Note: the PDK is modified. The flow below ran on IHP SG13G2 with a modified .lib file, in which the cells' delays, pin capacitances and power were randomly rescaled. The results are therefore not those of the original IHP SG13G2. The other PDK files (.lef, .gds, wire RC) are unchanged.

==> config.mk <==
export PLATFORM = ihp-sg13g2
export DESIGN_NAME = sequential_label_decoder_flat
export DESIGN_NICKNAME = d
export VERILOG_FILES = /design/src/rtl/sequential_label_decoder_pkg.sv /design/src/rtl/sequential_label_decoder_if.sv /design/src/rtl/sequential_label_decoder_argmin_tree.sv /design/src/rtl/sequential_label_decoder.sv /design/src/flat_wrapper.sv
export SDC_FILE = /design/constraint.sdc
export NUM_CORES = 2
export LEC_CHECK = 0
export ABC_AREA = 1
export ABC_CLOCK_PERIOD_IN_PS = 2200
export BUFFER_PORTS_ARGS = -buffer_cell sg13g2_buf_1
export CORE_ASPECT_RATIO = 1.1
export CORE_MARGIN = 20
export CORE_UTILIZATION = 50
export DETAILED_ROUTE_END_ITERATION = 10
export HOLD_SLACK_MARGIN = 0.1
export LIB_FILES = /design/modified/sg13g2_stdcell_typ_1p20V_25C.lib
export PLACE_DENSITY = 0.76
export SETUP_SLACK_MARGIN = 0.4
export SLEW_MARGIN = 15
export SYNTH_ARGS = -nofsm -noshare
export SYNTH_HDL_FRONTEND = slang
export SYNTH_SLANG_ARGS = --single-unit
==> constraint.sdc <==
create_clock -name clk -period 2.2 [get_ports clk]
set_input_delay 0.22 -clock clk [delete_from_list [all_inputs] [get_ports clk]]
set_output_delay 0.22 -clock clk [all_outputs]
set_load 0.02 [all_outputs]
==> src/rtl/sequential_label_decoder_pkg.sv <==
`default_nettype none
// ============================================================================
//  Module      : sequential_label_decoder_pkg
//  Description : Shared BP-engine defaults and packed label-vector helpers.
//  Revision    : 1.0 - initial release
// ============================================================================
package sequential_label_decoder_pkg;

    localparam int c_LABELS        = 16;
    localparam int c_LOG2_LABELS   = 4;
    localparam int c_MESSAGE_WIDTH = 6;
    localparam int c_DATA_WIDTH    = 8;

    // LSB position of a label element inside a packed per-label vector.
    function automatic int unsigned label_lsb(input int unsigned index,
                                              input int unsigned width);
        return index * width;
    endfunction

endpackage
`default_nettype wire

==> src/rtl/sequential_label_decoder_if.sv <==
`default_nettype none
// ============================================================================
//  Module      : sequential_label_decoder_if
//  Description : Pixel message-bundle input and labelling result bus.
//  Revision    : 1.0 - initial release
// ============================================================================
interface sequential_label_decoder_if #(
    parameter int LABELS        = 16,
    parameter int LOG2_LABELS   = 4,
    parameter int MESSAGE_WIDTH = 6,
    parameter int DATA_WIDTH    = 8,
    parameter int BELIEF_WIDTH  = DATA_WIDTH + 2,
    parameter int PIXEL_WIDTH   = 20,
    parameter int ENERGY_WIDTH  = 32
);

    logic [LABELS*MESSAGE_WIDTH-1:0] horizontal_message_forward;
    logic [LABELS*MESSAGE_WIDTH-1:0] horizontal_message_backward;
    logic [LABELS*MESSAGE_WIDTH-1:0] vertical_message_forward;
    logic [LABELS*MESSAGE_WIDTH-1:0] vertical_message_backward;
    logic [LABELS*DATA_WIDTH-1:0]    data;
    logic                            push;
    logic [PIXEL_WIDTH-1:0]          frame_pixels;
    logic                            valid;
    logic [LOG2_LABELS-1:0]          label;
    logic [BELIEF_WIDTH-1:0]         min_belief;
    logic                            frame_done;
    logic [ENERGY_WIDTH-1:0]         frame_energy;

    modport master (
        output horizontal_message_forward, horizontal_message_backward,
        output vertical_message_forward, vertical_message_backward,
        output data, push, frame_pixels,
        input  valid, label, min_belief, frame_done, frame_energy
    );

    modport slave (
        input  horizontal_message_forward, horizontal_message_backward,
        input  vertical_message_forward, vertical_message_backward,
        input  data, push, frame_pixels,
        output valid, label, min_belief, frame_done, frame_energy
    );

endinterface
`default_nettype wire

==> src/rtl/sequential_label_decoder_argmin_tree.sv <==
`default_nettype none
// ============================================================================
//  Module      : argmin_tree
//  Description : Pipelined min-with-index tree, one register per level,
//                ties resolve to the lowest index.
//  Revision    : 1.0 - initial release
// ============================================================================
module argmin_tree
    import sequential_label_decoder_pkg::*;
#(
    parameter int N      = 16,
    parameter int LOG2_N = 4,
    parameter int WIDTH  = 10
) (
    input  wire                clk,
    input  wire                rst_n,
    input  wire [N*WIDTH-1:0]  i_values,
    output logic [WIDTH-1:0]   o_min_value,
    output logic [LOG2_N-1:0]  o_min_index
);

    // Heap layout: node k has children 2k+1 and 2k+2; leaves N-1..2N-2 are
    // the inputs, so a left child always holds the lower label index.
    logic [WIDTH-1:0]  r_val [0:N-2];
    logic [LOG2_N-1:0] r_idx [0:N-2];

    for (genvar k = 0; k < N - 1; k++) begin : g_node
        logic [WIDTH-1:0]  w_lv;
        logic [WIDTH-1:0]  w_rv;
        logic [LOG2_N-1:0] w_li;
        logic [LOG2_N-1:0] w_ri;

        if (2 * k + 1 >= N - 1) begin : g_leaf
            localparam int c_LEFT = 2 * k + 1 - (N - 1);
            assign w_lv = i_values[label_lsb(c_LEFT, WIDTH) +: WIDTH];
            assign w_rv = i_values[label_lsb(c_LEFT + 1, WIDTH) +: WIDTH];
            assign w_li = LOG2_N'(c_LEFT);
            assign w_ri = LOG2_N'(c_LEFT + 1);
        end else begin : g_inner
            assign w_lv = r_val[2 * k + 1];
            assign w_rv = r_val[2 * k + 2];
            assign w_li = r_idx[2 * k + 1];
            assign w_ri = r_idx[2 * k + 2];
        end

        always_ff @(posedge clk) begin
            if (!rst_n) begin
                r_val[k] <= '0;
                r_idx[k] <= '0;
            end else if (w_rv < w_lv) begin
                r_val[k] <= w_rv;
                r_idx[k] <= w_ri;
            end else begin
                r_val[k] <= w_lv;
                r_idx[k] <= w_li;
            end
        end
    end

    assign o_min_value = r_val[0];
    assign o_min_index = r_idx[0];

endmodule
`default_nettype wire

==> src/rtl/sequential_label_decoder.sv <==
`default_nettype none
// ============================================================================
//  Module      : sequential_label_decoder
//  Description : Per-pixel belief argmin labelling with frame energy totals.
//  Revision    : 1.0 - initial release
// ============================================================================
module sequential_label_decoder
    import sequential_label_decoder_pkg::*;
#(
    parameter int LABELS        = c_LABELS,
    parameter int LOG2_LABELS   = c_LOG2_LABELS,
    parameter int MESSAGE_WIDTH = c_MESSAGE_WIDTH,
    parameter int DATA_WIDTH    = c_DATA_WIDTH,
    parameter int BELIEF_WIDTH  = DATA_WIDTH + 2,
    parameter int PIXEL_WIDTH   = 20,
    parameter int ENERGY_WIDTH  = 32
) (
    input  wire                        clk,
    input  wire                        rst_n,
    sequential_label_decoder_if.slave  bus
);

    localparam int c_STAGES = 3 + LOG2_LABELS;
    localparam int c_ACC_W  = ENERGY_WIDTH + 1;
    localparam int c_MW     = MESSAGE_WIDTH;
    localparam int c_DW     = DATA_WIDTH;
    localparam int c_BW     = BELIEF_WIDTH;

    logic [c_STAGES-1:0]             r_vld;
    logic [LABELS*c_MW-1:0]          r_hf;
    logic [LABELS*c_MW-1:0]          r_hb;
    logic [LABELS*c_MW-1:0]          r_vf;
    logic [LABELS*c_MW-1:0]          r_vb;
    logic [LABELS*c_DW-1:0]          r_data;
    logic [LABELS*c_BW-1:0]          r_pair_a;
    logic [LABELS*c_BW-1:0]          r_pair_b;
    logic [LABELS*c_BW-1:0]          r_belief;
    logic [c_BW-1:0]                 w_tree_val;
    logic [LOG2_LABELS-1:0]          w_tree_idx;
    logic [PIXEL_WIDTH-1:0]          r_count;
    logic [ENERGY_WIDTH-1:0]         r_acc;
    logic [c_ACC_W-1:0]              w_acc_sum;
    logic [ENERGY_WIDTH-1:0]         w_acc_next;
    logic                            w_last;

    always_ff @(posedge clk) begin
        if (!rst_n) begin
            r_vld <= '0;
        end else begin
            r_vld <= {r_vld[c_STAGES-2:0], bus.push};
        end
    end

    // Datapath carries no reset: only r_vld qualifies it.
    always_ff @(posedge clk) begin
        r_hf   <= bus.horizontal_message_forward;
        r_hb   <= bus.horizontal_message_backward;
        r_vf   <= bus.vertical_message_forward;
        r_vb   <= bus.vertical_message_backward;
        r_data <= bus.data;
        for (int i = 0; i < LABELS; i++) begin
            r_pair_a[label_lsb(i, c_BW) +: c_BW] <=
                c_BW'(r_data[label_lsb(i, c_DW) +: c_DW]) +
                c_BW'(r_hf[label_lsb(i, c_MW) +: c_MW]) +
                c_BW'(r_vf[label_lsb(i, c_MW) +: c_MW]);
            r_pair_b[label_lsb(i, c_BW) +: c_BW] <=
                c_BW'(r_hb[label_lsb(i, c_MW) +: c_MW]) +
                c_BW'(r_vb[label_lsb(i, c_MW) +: c_MW]);
            r_belief[label_lsb(i, c_BW) +: c_BW] <=
                r_pair_a[label_lsb(i, c_BW) +: c_BW] +
                r_pair_b[label_lsb(i, c_BW) +: c_BW];
        end
    end

    argmin_tree #(
        .N      (LABELS),
        .LOG2_N (LOG2_LABELS),
        .WIDTH  (c_BW)
    ) u_argmin_tree (
        .clk         (clk),
        .rst_n       (rst_n),
        .i_values    (r_belief),
        .o_min_value (w_tree_val),
        .o_min_index (w_tree_idx)
    );

    // frame_pixels of zero collapses to one-pixel frames.
    assign w_last     = (bus.frame_pixels == '0) ||
                        (r_count == bus.frame_pixels - PIXEL_WIDTH'(1));
    assign w_acc_sum  = {1'b0, r_acc} + c_ACC_W'(w_tree_val);
    assign w_acc_next = w_acc_sum[ENERGY_WIDTH] ? '1 : w_acc_sum[ENERGY_WIDTH-1:0];

    always_ff @(posedge clk) begin
        if (!rst_n) begin
            bus.valid        <= 1'b0;
            bus.frame_done   <= 1'b0;
            bus.label        <= '0;
            bus.min_belief   <= '0;
            bus.frame_energy <= '0;
            r_count          <= '0;
            r_acc            <= '0;
        end else begin
            bus.valid      <= r_vld[c_STAGES-1];
            bus.frame_done <= 1'b0;
            if (r_vld[c_STAGES-1]) begin
                bus.label      <= w_tree_idx;
                bus.min_belief <= w_tree_val;
                if (w_last) begin
                    bus.frame_done   <= 1'b1;
                    bus.frame_energy <= w_acc_next;
                    r_acc            <= '0;
                    r_count          <= '0;
                end else begin
                    r_acc   <= w_acc_next;
                    r_count <= r_count + PIXEL_WIDTH'(1);
                end
            end
        end
    end

endmodule
`default_nettype wire

==> src/flat_wrapper.sv <==
// flat-port wrapper written by rule: the top's interface ports become plain ports
module sequential_label_decoder_flat import sequential_label_decoder_pkg::*;
#(
    parameter int LABELS        = c_LABELS,
    parameter int LOG2_LABELS   = c_LOG2_LABELS,
    parameter int MESSAGE_WIDTH = c_MESSAGE_WIDTH,
    parameter int DATA_WIDTH    = c_DATA_WIDTH,
    parameter int BELIEF_WIDTH  = DATA_WIDTH + 2,
    parameter int PIXEL_WIDTH   = 20,
    parameter int ENERGY_WIDTH  = 32
)
  (clk, rst_n, bus_horizontal_message_forward, bus_horizontal_message_backward, bus_vertical_message_forward, bus_vertical_message_backward, bus_data, bus_push, bus_frame_pixels, bus_valid, bus_label, bus_min_belief, bus_frame_done, bus_frame_energy);
  sequential_label_decoder_if #(.LABELS(LABELS), .LOG2_LABELS(LOG2_LABELS), .MESSAGE_WIDTH(MESSAGE_WIDTH), .DATA_WIDTH(DATA_WIDTH), .BELIEF_WIDTH(BELIEF_WIDTH), .PIXEL_WIDTH(PIXEL_WIDTH), .ENERGY_WIDTH(ENERGY_WIDTH)) bus_i ();
  input  wire clk;
  input  wire rst_n;
  input wire logic [$bits(bus_i.horizontal_message_forward)-1:0] bus_horizontal_message_forward;
  input wire logic [$bits(bus_i.horizontal_message_backward)-1:0] bus_horizontal_message_backward;
  input wire logic [$bits(bus_i.vertical_message_forward)-1:0] bus_vertical_message_forward;
  input wire logic [$bits(bus_i.vertical_message_backward)-1:0] bus_vertical_message_backward;
  input wire logic [$bits(bus_i.data)-1:0] bus_data;
  input wire logic [$bits(bus_i.push)-1:0] bus_push;
  input wire logic [$bits(bus_i.frame_pixels)-1:0] bus_frame_pixels;
  output wire logic [$bits(bus_i.valid)-1:0] bus_valid;
  output wire logic [$bits(bus_i.label)-1:0] bus_label;
  output wire logic [$bits(bus_i.min_belief)-1:0] bus_min_belief;
  output wire logic [$bits(bus_i.frame_done)-1:0] bus_frame_done;
  output wire logic [$bits(bus_i.frame_energy)-1:0] bus_frame_energy;
  assign bus_i.horizontal_message_forward = bus_horizontal_message_forward;
  assign bus_i.horizontal_message_backward = bus_horizontal_message_backward;
  assign bus_i.vertical_message_forward = bus_vertical_message_forward;
  assign bus_i.vertical_message_backward = bus_vertical_message_backward;
  assign bus_i.data = bus_data;
  assign bus_i.push = bus_push;
  assign bus_i.frame_pixels = bus_frame_pixels;
  assign bus_valid = bus_i.valid;
  assign bus_label = bus_i.label;
  assign bus_min_belief = bus_i.min_belief;
  assign bus_frame_done = bus_i.frame_done;
  assign bus_frame_energy = bus_i.frame_energy;
  sequential_label_decoder #(.LABELS(LABELS), .LOG2_LABELS(LOG2_LABELS), .MESSAGE_WIDTH(MESSAGE_WIDTH), .DATA_WIDTH(DATA_WIDTH), .BELIEF_WIDTH(BELIEF_WIDTH), .PIXEL_WIDTH(PIXEL_WIDTH), .ENERGY_WIDTH(ENERGY_WIDTH)) u_core (.clk(clk), .rst_n(rst_n), .bus(bus_i));
endmodule
==> ihp-sg13g2_excerpts/config.mk <==
# Some lines of ihp-sg13g2/config.mk
# The design's config.mk overrides what is set with ?=.
export DONT_USE_CELLS += \
sg13g2_lgcp_1 \
sg13g2_sighold \
sg13g2_slgcp_1 \
sg13g2_dfrbp_2
export IO_PLACER_V ?= Metal2
export IO_PLACER_H ?= Metal3
export CORE_MARGIN ?= 17.5
export PLACE_DENSITY ?= 0.65
export MIN_ROUTING_LAYER    ?= Metal2
export MAX_ROUTING_LAYER    ?= Metal5
==> ihp-sg13g2_excerpts/tech.lef <==
# Some lines of ihp-sg13g2/lef/sg13g2_tech.lef
LAYER Metal1
  TYPE ROUTING ;
  DIRECTION HORIZONTAL ;
  PITCH 0.42 ;
  WIDTH 0.16 ;
END Metal1
LAYER Metal2
  TYPE ROUTING ;
  DIRECTION VERTICAL ;
  PITCH 0.48 ;
  WIDTH 0.20 ;
END Metal2
LAYER Metal3
  TYPE ROUTING ;
  DIRECTION HORIZONTAL ;
  PITCH 0.42 ;
  WIDTH 0.20 ;
END Metal3
LAYER Metal4
  TYPE ROUTING ;
  DIRECTION VERTICAL ;
  PITCH 0.48 ;
  WIDTH 0.20 ;
END Metal4
LAYER Metal5
  TYPE ROUTING ;
  DIRECTION HORIZONTAL ;
  PITCH 0.42 ;
  WIDTH 0.20 ;
END Metal5
# Some lines of ihp-sg13g2/lef/sg13g2_stdcell.lef
SITE CoreSite
  CLASS CORE ;
  SIZE 0.48 BY 3.78 ;
END CoreSite
==> ihp-sg13g2_excerpts/setRC.tcl <==
# Some lines of ihp-sg13g2/setRC.tcl
# kohm/um and pF/um, for estimates until the routed wires are extracted.
set_layer_rc -layer Metal2 -resistance 2.53519E-03 -capacitance 1.69121E-04
set_layer_rc -layer Metal3 -resistance 1.54329E-03 -capacitance 1.82832E-04
set_layer_rc -layer Metal4 -resistance 6.31424E-04 -capacitance 1.66454E-04
set_layer_rc -layer Metal5 -resistance 6.84051E-04 -capacitance 8.57431E-05
set_wire_rc -signal -resistance 2.07259E-03 -capacitance 1.73072E-04
set_wire_rc -clock -resistance 2.48603E-03 -capacitance 1.44812E-04
==> ihp-sg13g2_excerpts/modified/cells.lib <==
/* modified .lib (not the original values) */
/* An excerpt, not the whole library; the values are the modified ones that the flow read. It holds,
   for a selection of cell families, the type with the most total area after synthesis. It also
   covers part of the worst setup path after layout. Delay tables are given for some arcs of that
   path, cut to the rows and columns near its slews and loads. Where several tables fit an arc's
   edges, the slowest sets its delay; tables that set no delay on this path are left out. Further
   tables are examples, with their first few index points only. Everything else is left out. */
/* /design/modified/sg13g2_stdcell_typ_1p20V_25C.lib (modified) */
library (sg13g2_stdcell_typ_1p20V_25C) {
  delay_model : table_lookup;
  capacitive_load_unit (1,pf);
  leakage_power_unit : "1pW";
  time_unit : "1ns";
  voltage_unit : "1V";
  input_threshold_pct_fall : 50;
  input_threshold_pct_rise : 50;
  nom_voltage : 1.2;
  output_threshold_pct_fall : 50;
  output_threshold_pct_rise : 50;
  slew_lower_threshold_pct_fall : 20;
  slew_lower_threshold_pct_rise : 20;
  slew_upper_threshold_pct_fall : 80;
  slew_upper_threshold_pct_rise : 80;
  power_lut_template (POWER_7x7ds1) {
    variable_1 : input_transition_time;
    variable_2 : total_output_net_capacitance;
  }
  lu_table_template (TIMING_DELAY_7x7ds1) {
    variable_1 : input_net_transition;
    variable_2 : total_output_net_capacitance;
  }
  power_lut_template (passive_POWER_7x1ds1) {
    variable_1 : input_transition_time;
  }
  cell (sg13g2_a21oi_1) {
    area : 9.072;
    cell_leakage_power : 154.544;
    pin (Y) {
      direction : "output";
      function : "!((A1*A2)+B1)";
      max_capacitance : 0.3;
      internal_power () {
        related_pin : "B1";
        rise_power (POWER_7x7ds1) {
          index_1 ("0.0186, 0.0966");
          index_2 ("0.001, 0.0234, 0.039");
          values ( \
            "0.00182997, 0.00219508, 0.0021614", \
            "0.00178146, 0.00199201, 0.0020312" \
          );
        }
      }
    }
    pin (A1) {
      direction : "input";
      capacitance : 0.00289336;
    }
    pin (A2) {
      direction : "input";
      capacitance : 0.00292751;
    }
    pin (B1) {
      direction : "input";
      capacitance : 0.00276316;
    }
  }
  cell (sg13g2_a21oi_2) {
    area : 14.5152;
    pin (Y) {
      direction : "output";
      function : "!((A1*A2)+B1)";
      max_capacitance : 0.6;
      timing () {
        related_pin : "A1";
        timing_sense : negative_unate;
        timing_type : combinational;
        cell_fall (TIMING_DELAY_7x7ds1) {
          index_1 ("0.0186, 0.0966");
          index_2 ("0.001, 0.0468, 0.078");
          values ( \
            "0.0249052, 0.092204, 0.136499", \
            "0.0439695, 0.121205, 0.165819" \
          );
        }
      }
    }
    pin (A1) {
      direction : "input";
      capacitance : 0.00558052;
    }
    pin (A2) {
      direction : "input";
      capacitance : 0.00583707;
    }
    pin (B1) {
      direction : "input";
      capacitance : 0.00541451;
    }
  }
  cell (sg13g2_and2_1) {
    area : 9.072;
    cell_leakage_power : 151.371;
    pin (X) {
      direction : "output";
      function : "(A*B)";
      max_capacitance : 0.3;
      timing () {
        related_pin : "A";
        timing_sense : positive_unate;
        timing_type : combinational;
        cell_rise (TIMING_DELAY_7x7ds1) {
          index_1 ("0.0186, 0.0966, 0.174");
          index_2 ("0.001, 0.0234");
          values ( \
            "0.0636456, 0.129679", \
            "0.0945477, 0.161515", \
            "0.114827, 0.182587" \
          );
        }
      }
    }
    pin (A) {
      direction : "input";
      capacitance : 0.00249171;
    }
    pin (B) {
      direction : "input";
      capacitance : 0.0024854;
    }
  }
  cell (sg13g2_buf_1) {
    area : 7.2576;
    cell_leakage_power : 121.349;
    pin (X) {
      direction : "output";
      function : "A";
      max_capacitance : 0.3;
      timing () {
        related_pin : "A";
        timing_sense : positive_unate;
        timing_type : combinational;
        cell_fall (TIMING_DELAY_7x7ds1) {
          index_1 ("0.0186, 0.0966");
          index_2 ("0.001, 0.0234, 0.039, 0.0648");
          values ( \
            "0.0347809, 0.0712081, 0.0942308, 0.132111", \
            "0.0564177, 0.0938098, 0.116876, 0.154787" \
          );
        }
      }
    }
    pin (A) {
      direction : "input";
      capacitance : 0.00264817;
    }
  }
  cell (sg13g2_dfrbpq_1) {
    area : 48.9888;
    cell_leakage_power : 449.254;
    pin (Q) {
      direction : "output";
      function : "IQ";
      max_capacitance : 0.3;
      timing () {
        related_pin : "CLK";
        timing_sense : non_unate;
        timing_type : rising_edge;
        cell_rise (TIMING_DELAY_7x7ds1) {
          index_1 ("0.0186, 0.0966, 0.174");
          index_2 ("0.001, 0.0234");
          values ( \
            "0.104729, 0.148443", \
            "0.129902, 0.174", \
            "0.1471, 0.191118" \
          );
        }
      }
    }
    pin (CLK) {
      direction : "input";
      capacitance : 0.00318513;
      internal_power () {
        rise_power (passive_POWER_7x1ds1) {
          index_1 ("0.0186, 0.0966, 0.174");
          values ( \
            "0.00894791, 0.00863501, 0.00865639" \
          );
        }
      }
    }
    pin (D) {
      direction : "input";
      capacitance : 0.00163256;
    }
    pin (RESET_B) {
      direction : "input";
      capacitance : 0.00584966;
    }
    ff (IQ,IQN) {
      clear : "RESET_B'";
      clocked_on : "CLK";
      next_state : "D";
    }
  }
  cell (sg13g2_inv_1) {
    area : 5.4432;
    cell_leakage_power : 51.0326;
    pin (Y) {
      direction : "output";
      function : "!(A)";
      max_capacitance : 0.3;
    }
    pin (A) {
      direction : "input";
      capacitance : 0.00289612;
    }
  }
  cell (sg13g2_inv_8) {
    area : 18.144;
    pin (Y) {
      direction : "output";
      function : "!(A)";
      max_capacitance : 2.4;
      timing () {
        related_pin : "A";
        timing_sense : negative_unate;
        timing_type : combinational;
        cell_fall (TIMING_DELAY_7x7ds1) {
          index_1 ("0.0186, 0.0966");
          index_2 ("0.001, 0.1872");
          values ( \
            "0.0132278, 0.060021", \
            "0.0258004, 0.0978454" \
          );
        }
      }
    }
    pin (A) {
      direction : "input";
      capacitance : 0.0226752;
    }
  }
  cell (sg13g2_nand2_1) {
    area : 7.2576;
    cell_leakage_power : 89.3702;
    pin (Y) {
      direction : "output";
      function : "!(A*B)";
      max_capacitance : 0.3;
    }
    pin (A) {
      direction : "input";
      capacitance : 0.00357855;
    }
    pin (B) {
      direction : "input";
      capacitance : 0.00369287;
    }
  }
  cell (sg13g2_nand2b_2) {
    area : 14.5152;
    pin (Y) {
      direction : "output";
      function : "!(!A_N*B)";
      max_capacitance : 0.6;
      timing () {
        related_pin : "B";
        timing_sense : negative_unate;
        timing_type : combinational;
        cell_fall (TIMING_DELAY_7x7ds1) {
          index_1 ("0.0186, 0.0966, 0.174");
          index_2 ("0.001, 0.0468");
          values ( \
            "0.0283214, 0.132969", \
            "0.0500049, 0.175487", \
            "0.0620507, 0.212443" \
          );
        }
      }
    }
    pin (A_N) {
      direction : "input";
      capacitance : 0.0027276;
    }
    pin (B) {
      direction : "input";
      capacitance : 0.00696342;
    }
  }
  cell (sg13g2_nor2b_1) {
    area : 9.072;
    cell_leakage_power : 110.719;
    pin (Y) {
      direction : "output";
      function : "!(A+!B_N)";
      max_capacitance : 0.3;
    }
    pin (A) {
      direction : "input";
      capacitance : 0.00339124;
    }
    pin (B_N) {
      direction : "input";
      capacitance : 0.00262848;
    }
  }
  cell (sg13g2_nor4_2) {
    area : 21.7728;
    pin (Y) {
      direction : "output";
      function : "!(A+B+C+D)";
      max_capacitance : 0.6;
      timing () {
        related_pin : "D";
        timing_sense : negative_unate;
        timing_type : combinational;
        cell_rise (TIMING_DELAY_7x7ds1) {
          index_1 ("0.0186, 0.0966");
          index_2 ("0.001, 0.0468");
          values ( \
            "0.0516807, 0.282129", \
            "0.0718259, 0.303391" \
          );
        }
      }
    }
    pin (A) {
      direction : "input";
      capacitance : 0.0066803;
    }
    pin (B) {
      direction : "input";
      capacitance : 0.00663191;
    }
    pin (C) {
      direction : "input";
      capacitance : 0.00657959;
    }
    pin (D) {
      direction : "input";
      capacitance : 0.00641941;
    }
  }
  cell (sg13g2_o21ai_1) {
    area : 9.072;
    cell_leakage_power : 162.099;
    pin (Y) {
      direction : "output";
      function : "!((A1+A2)*B1)";
      max_capacitance : 0.3;
      timing () {
        related_pin : "A1";
        timing_sense : negative_unate;
        timing_type : combinational;
        cell_rise (TIMING_DELAY_7x7ds1) {
          index_1 ("0.0186, 0.0966");
          index_2 ("0.001, 0.0234");
          values ( \
            "0.0614942, 0.205737", \
            "0.0877204, 0.235549" \
          );
        }
      }
    }
    pin (A1) {
      direction : "input";
      capacitance : 0.00364127;
    }
    pin (A2) {
      direction : "input";
      capacitance : 0.00360785;
    }
    pin (B1) {
      direction : "input";
      capacitance : 0.0034664;
    }
  }
  cell (sg13g2_or4_1) {
    area : 14.5152;
    cell_leakage_power : 148.931;
    pin (X) {
      direction : "output";
      function : "(A+B+C+D)";
      max_capacitance : 0.3;
      timing () {
        related_pin : "A";
        timing_sense : positive_unate;
        timing_type : combinational;
        cell_rise (TIMING_DELAY_7x7ds1) {
          index_1 ("0.0186, 0.0966, 0.174");
          index_2 ("0.001, 0.0234, 0.039");
          values ( \
            "0.0790335, 0.160513, 0.21221", \
            "0.129437, 0.210738, 0.262452", \
            "0.164267, 0.247013, 0.298538" \
          );
        }
      }
    }
    pin (A) {
      direction : "input";
      capacitance : 0.00333833;
    }
    pin (B) {
      direction : "input";
      capacitance : 0.00322132;
    }
    pin (C) {
      direction : "input";
      capacitance : 0.00317906;
    }
    pin (D) {
      direction : "input";
      capacitance : 0.00307315;
    }
  }
  cell (sg13g2_tiehi) {
    area : 7.2576;
    cell_leakage_power : 42.3883;
    pin (L_HI) {
      direction : "output";
      function : "1";
    }
  }
  cell (sg13g2_xnor2_1) {
    area : 14.5152;
    cell_leakage_power : 190.872;
    pin (Y) {
      direction : "output";
      function : "!(A^B)";
      max_capacitance : 0.3;
      timing () {
        related_pin : "B";
        timing_sense : positive_unate;
        timing_type : combinational;
        when : "A";
        cell_fall (TIMING_DELAY_7x7ds1) {
          index_1 ("0.0186, 0.0966");
          index_2 ("0.001, 0.0234");
          values ( \
            "0.0575519, 0.130552", \
            "0.0831664, 0.158097" \
          );
        }
      }
      internal_power () {
        related_pin : "B";
        rise_power (POWER_7x7ds1) {
          index_1 ("0.0186, 0.0966");
          index_2 ("0.001, 0.0234, 0.039");
          values ( \
            "0.00835239, 0.00831768, 0.00812819", \
            "0.00799834, 0.00816388, 0.00812365" \
          );
        }
      }
    }
    pin (A) {
      direction : "input";
      capacitance : 0.00832025;
    }
    pin (B) {
      direction : "input";
      capacitance : 0.0075307;
    }
  }
}
# results with the modified .lib
# The excerpt's cells in the synthesized netlist
synth_cells_by_type:
  columns: ["lib_cell", "n", "area_um2"]
  rows:
  - ["dfrbpq_1", 1222, 59864.3]
  - ["xnor2_1", 499, 7243.1]
  - ["a21oi_1", 508, 4608.6]
  - ["nor2b_1", 396, 3592.5]
  - ["inv_1", 609, 3314.9]
  - ["nand2_1", 121, 878.2]
  - ["buf_1", 66, 479.0]
  - ["and2_1", 35, 317.5]
  - ["o21ai_1", 15, 136.1]
  - ["a21oi_2", 7, 101.6]
  - ["nor4_2", 3, 65.3]
  - ["nand2b_2", 3, 43.5]
  - ["inv_8", 2, 36.3]
  - ["or4_1", 2, 29.0]
  - ["tiehi", 1, 7.3]
  - ["other types (21)", 1122, 12466.7]
  - ["all cells", 4611, 93184.0]

# Worst setup path after layout, arc by arc
# Extracted parasitics: loads include the wires, and delays are computed at the effective capacitance, not at the whole load.
layout_launch:
  path_type: "input to register"
  port_arrival_ns: 0.2200
layout_arcs:
  columns: ["lib_cell", "pins", "edge_in_out", "wire_delay_in_ns", "in_slew_ns", "load_cap_pF", "cell_delay_ns"]
  rows:
  - ["buf_1", "A -> X", "fall -> fall", 0.0001, 0.0002, 0.0217, 0.0628]
  - ["nor3_2", "B -> Y", "fall -> rise", 0.0003, 0.0494, 0.0156, 0.1165]
  - ["nand2b_2", "B -> Y", "rise -> fall", 0.0002, 0.1090, 0.0113, 0.0811]
  - ["nor4_2", "D -> Y", "fall -> rise", 0.0001, 0.0605, 0.0058, 0.0869]
  - ["buf_1", "A -> X", "rise -> rise", 0.0001, 0.0934, 0.0183, 0.0874]
  - ["nand2b_2", "B -> Y", "rise -> fall", 0.0002, 0.0546, 0.0166, 0.0770]
  - ["nor3_2", "C -> Y", "fall -> rise", 0.0002, 0.0667, 0.0084, 0.0785]
  - ["nor2b_2", "B_N -> Y", "rise -> rise", 0.0001, 0.0767, 0.0127, 0.1173]
  - ["nand2_2", "A -> Y", "rise -> fall", 0.0001, 0.0598, 0.0108, 0.0646]
  - ["buf_1", "A -> X", "fall -> fall", 0.0001, 0.0507, 0.0156, 0.0676]
  - ["nor2_1", "B -> Y", "fall -> rise", 0.0002, 0.0377, 0.0111, 0.0845]
  - ["xnor2_1", "A -> Y", "rise -> fall", 0.0002, 0.0894, 0.0101, 0.0931]
  - ["xnor2_1", "B -> Y", "fall -> fall", 0.0001, 0.0642, 0.0089, 0.0986]
  - ["nand3b_1", "A_N -> Y", "fall -> fall", 0.0001, 0.0574, 0.0075, 0.1357]
  - ["nor2_2", "A -> Y", "fall -> rise", 0.0001, 0.0952, 0.0082, 0.0713]
  - ["a21oi_2", "A1 -> Y", "rise -> fall", 0.0001, 0.0467, 0.0215, 0.0633]
  - ["nor2_2", "B -> Y", "fall -> rise", 0.0004, 0.0561, 0.0126, 0.0660]
  - ["buf_8", "A -> X", "rise -> rise", 0.0002, 0.0604, 0.0601, 0.0654]
  - ["inv_8", "A -> Y", "rise -> fall", 0.0003, 0.0283, 0.0616, 0.0304]
  - ["buf_1", "A -> X", "fall -> fall", 0.0007, 0.0255, 0.0293, 0.0818]
  - ["nor2_2", "A -> Y", "fall -> rise", 0.0002, 0.0636, 0.0103, 0.0683]
  - ["a21oi_2", "B1 -> Y", "rise -> fall", 0.0001, 0.0537, 0.0038, 0.0226]
  - ["nor2_1", "B -> Y", "fall -> rise", 0.0000, 0.0248, 0.0026, 0.0389]
layout_capture:
  t_arrival_ns: 1.9839
  required_ns: 2.3915
  slack_ns: 0.4076

# results with the modified .lib
==> insert_results.sql <==
INSERT INTO impl_metrics (metric_group, metric, value, unit) VALUES
('die', 'dieHeight', '493', 'um'),
('timing', 'setup_total_negative_slack', '0', 'ps'),
('timing', 'rsz0062_at_grt', 'yes', ''),
('yosys', 'post-synth-top-count-cell', 'sg13g2_dfrbpq_1', ''),
('clocking', 'tritoncts.num_buffers', '202', ''),
('detailed_routing', 'post_drt_via_cell_ratio', '5.15', ''),
('timing', 'worstMarginPinSlew', '254', 'ps'),
('worst_hold_path', 'hold_path_depth', '1', ''),
('power_and_ir_drop', 'vdd_drop_max', '10.4', 'mV'),
('clocking', 'cts_max_path_buffers', '4', ''),
('detailed_routing', 'route.antenna.remaining_nets', '0', ''),
('die', 'floorplan.io_pins', '583', ''),
('power_and_ir_drop', 'pwr_density_cell', '517', 'mW/mm^2'),
('yosys', 'ys_seq_elements', '1222', ''),
('detailed_routing', 'drt_wl_total', '181', 'mm'),
('timing', 'fanout_violations', '1', ''),
('global_route', 'first_global_vias', '36900', ''),
('run_status', 'run_status', 'complete, but fails checks', ''),
('detailed_routing', 'dr.first_iter.drc_count', '1988', ''),
('run', 'drv.max_cap_violation_count', '0', ''),
('setup_path', 'worst_setup_path_end_kind', 'flip-flop', ''),
('layout', 'syn_to_final_growth', '33.9', '%'),
('timing', 'post-route-min-period', '1790', 'ps'),
('yosys', 'avgSynthCellArea', '20.2', 'um^2'),
('setup_path', 'cp_data_required_time', '2390', 'ps'),
('power_and_ir_drop', 'leakage_power_summed_over_all_cells', '3930', 'nW'),
('place', 'io_buffers', '582', ''),
('timing', 'report.final.hold_viol_count', '0', ''),
('timing', 'finalSetupViolCount', '0', ''),
('power_and_ir_drop', 'power', '64.5', 'mW'),
('yosys', 'yosysWarningCount', '2', ''),
('yosys', 'yosys.area.top_type', 'sg13g2_dfrbpq_1', ''),
('die', 'die_area', '0.223', 'mm^2'),
('timing', 'clock.fmax', '0.558', 'GHz'),
('worst_hold_path', 'worstHoldPathType', 'reg -> reg', ''),
('setup_path', 'cp.arrival', '1980', 'ps'),
('setup_path', 'worst_case_reg_to_reg_path_depth', '15', ''),
('die', 'placeableCoreArea', '0.185', 'mm^2'),
('clocking', 'worstSkewPairLatency', '280', 'ps'),
('clocking', 'cts.htree.levels', '5', ''),
('global_route', 'globalRouteOverflowTotal', '0', ''),
('place', 'gp_routability_congestion', '0.560', ''),
('clocking', 'cts_root_buffer', 'sg13g2_buf_16', ''),
('setup_path', 'critical_path.startpoint_type', 'input pin', ''),
('timing', 'slew_viol_final', '0', ''),
('detailed_routing', 'routed_wire_length_per_instance', '25.2', 'um'),
('run_status', 'failed_checks', 'max-fanout violations', ''),
('yosys', 'post_synth_main_area_contributors', 'sg13g2_dfrbpq_1 (64%), sg13g2_xnor2_1 (7.8%), sg13g2_xor2_1 (5.3%)', ''),
('global_route', 'grt_pass1_wl', '269', 'mm'),
('die', 'die_width', '452', 'um'),
('timing', 'final_worst_path_period_share', '0.815', ''),
('global_route', 'grt_max_degree', '17', ''),
('die', 'taps', '0', ''),
('detailed_routing', 'detail_route.first_pass.iterations', '5', ''),
('clocking', 'numClockSinks', '1222', ''),
('layout', 'final_cell_count_no_fill', '7199', ''),
('yosys', 'synthesized_cell_area', '0.0932', 'mm^2'),
('timing', 'clock-skew-final', '9.96', 'ps'),
('global_route', 'grt.total_usage', '0.103', ''),
('die', 'rows', '119', ''),
('yosys', 'ys_types', '36', ''),
('detailed_routing', 'routed-via-count', '37100', ''),
('setup_path', 'critical_path.max_fanout', '7', ''),
('clocking', 'tritoncts', 'built', ''),
('timing', 'slew-limit-headroom', '0.899', ''),
('yosys', 'synth.yosys.seq_area_share', '0.642', ''),
('place', 'placed_cells', '6428', ''),
('die', 'initial_utilization', '0.504', ''),
('place', 'post-dp-hpwl', '120', 'mm'),
('yosys', 'synth_top_flop_cell', 'sg13g2_dfrbpq_1', ''),
('yosys', 'synth_largest_type_area_fraction', '0.642', ''),
('detailed_routing', 'drc', '0', ''),
('clocking', 'cts.clk_slew.worst_paths', '20', 'ps'),
('layout', 'final_nets', '7726', ''),
('yosys', 'synth_commonest_cells', 'sg13g2_dfrbpq_1 (1222), sg13g2_inv_1 (609), sg13g2_a21oi_1 (508)', ''),
('layout', 'drive_gt1_frac', '0.0497', ''),
('yosys', 'syn_inst', '4611', ''),
('setup_path', 'criticalPathCategory', 'in -> reg', ''),
('global_route', 'antenna_found_initial', '2', '');
## worst max-delay path, cell delays in order
cell and delay (ps):
sg13g2_buf_1 60, sg13g2_nor3_2 120, sg13g2_nand2b_2 80, sg13g2_nor4_2 90, sg13g2_buf_1 90, sg13g2_nand2b_2 80
sg13g2_nor3_2 80, sg13g2_nor2b_2 120, sg13g2_nand2_2 60, sg13g2_buf_1 70, sg13g2_nor2_1 80, sg13g2_xnor2_1 90
sg13g2_xnor2_1 100, sg13g2_nand3b_1 140, sg13g2_nor2_2 70, sg13g2_a21oi_2 60, sg13g2_nor2_2 70, sg13g2_buf_8 70
sg13g2_inv_8 30, sg13g2_buf_1 80, sg13g2_nor2_2 70, sg13g2_a21oi_2 20, sg13g2_nor2_1 40
## area by class of cell
cell class / count / area, um^2
antenna: 2 / 10.9
clock buffer: 209 / 9480
clock inverter: 1 / 7.26
fill: 7882 / 60300
inverter: 617 / 3430
multi-input combinational: 2686 / 29300
sequential: 1222 / 59900
tie: 1222 / 8870
timing repair buffer: 1240 / 13800
## state kept, by name, summed over array words and instances, names as in the netlist, 96 cells and up
register                    cells
u_core.u_argmin_tree.r_val    150
u_core.r_vb                    96
u_core.r_belief               160
u_core.r_vf                    96
u_core.r_hf                    96
u_core.r_pair_b               112
u_core.r_pair_a               144
u_core.r_data                 128
u_core.r_hb                    96
## per-layer routing
layer | share of wire | wire, um | GRT usage
Metal2 | 0.60 | 109000 | 0.285
Metal3 | 0.36 | 65400 | 0.135
Metal4 | 0.040 | 7190 | 0.00558
Metal5 | 0.00017 | 31 | 0
## timing repair
item / CTS / global route
hold endpoints to repair: 514 / 0
hold buffers: 514 / 0
setup endpoints to repair: 68 / 85
resized for setup: 10 / 25
pin swaps: 10 / 25
setup buffers: 18 / 27
## logic make-up after synthesis
| family | after synthesis | synth area share |
|---|---|---|
| buf+inv | 702 | 0.0459 |
| xor+xnor | 839 | 0.131 |
| simple gates | 1058 | 0.0980 |
| flops | 1222 | 0.642 |
| other cells | 1 | 0.0000779 |
| compound gates | 789 | 0.0829 |
## path summary, 6_finish.rpt
| kind | from | end | slack (ps) |
|---|---|---|---|
| max reg2reg | u_core.r_hf[19] | u_core.r_pair_a[37] | 410 |
| min reg2reg | u_core.r_vld[2] | u_core.r_vld[3] | 180 |
| max | bus_frame_pixels[1] | u_core.bus.frame_energy[31] | 410 |
| min | u_core.r_vld[2] | u_core.r_vld[3] | 180 |
## through the flow
step | instance area, um^2 | hold WS, ps | setup slack (ps) | utilization
floorplan | 102000 | 173 | 326 | -
global placement | 106000 | 175 | 135 | 0.575
detailed placement | 106000 | 175 | 78.3 | 0.575
CTS | 124000 | 129 | 406 | 0.673
global route | 125000 | 124 | 348 | 0.674
finish | 125000 | 176 | 408 | 0.674
## power by group
| part | internal [mW] | switching, mW |
|---|---|---|
| Combinational | 4.60 | 6.28 |
| Clock | 15.3 | 7.50 |
| Sequential | 28.9 | 2.05 |
| Total | 48.7 | 15.8 |
## layout by cell type (no fill, tap or decap), types with 240 or more instances in the layout
| cell type | count |
|---|---|
| sg13g2_dfrbpq_1 | 1218 |
| sg13g2_xnor2_1 | 499 |
| sg13g2_a22oi_1 | 240 |
| sg13g2_inv_1 | 601 |
| sg13g2_a21oi_1 | 501 |
| sg13g2_nor2_1 | 281 |
| sg13g2_xor2_1 | 340 |
| sg13g2_nor2b_1 | 394 |
| sg13g2_dlygate4sd3_1 | 514 |
| sg13g2_buf_1 | 702 |
| sg13g2_tiehi | 1222 |
Note: power is estimated with default switching activity, not from simulation.
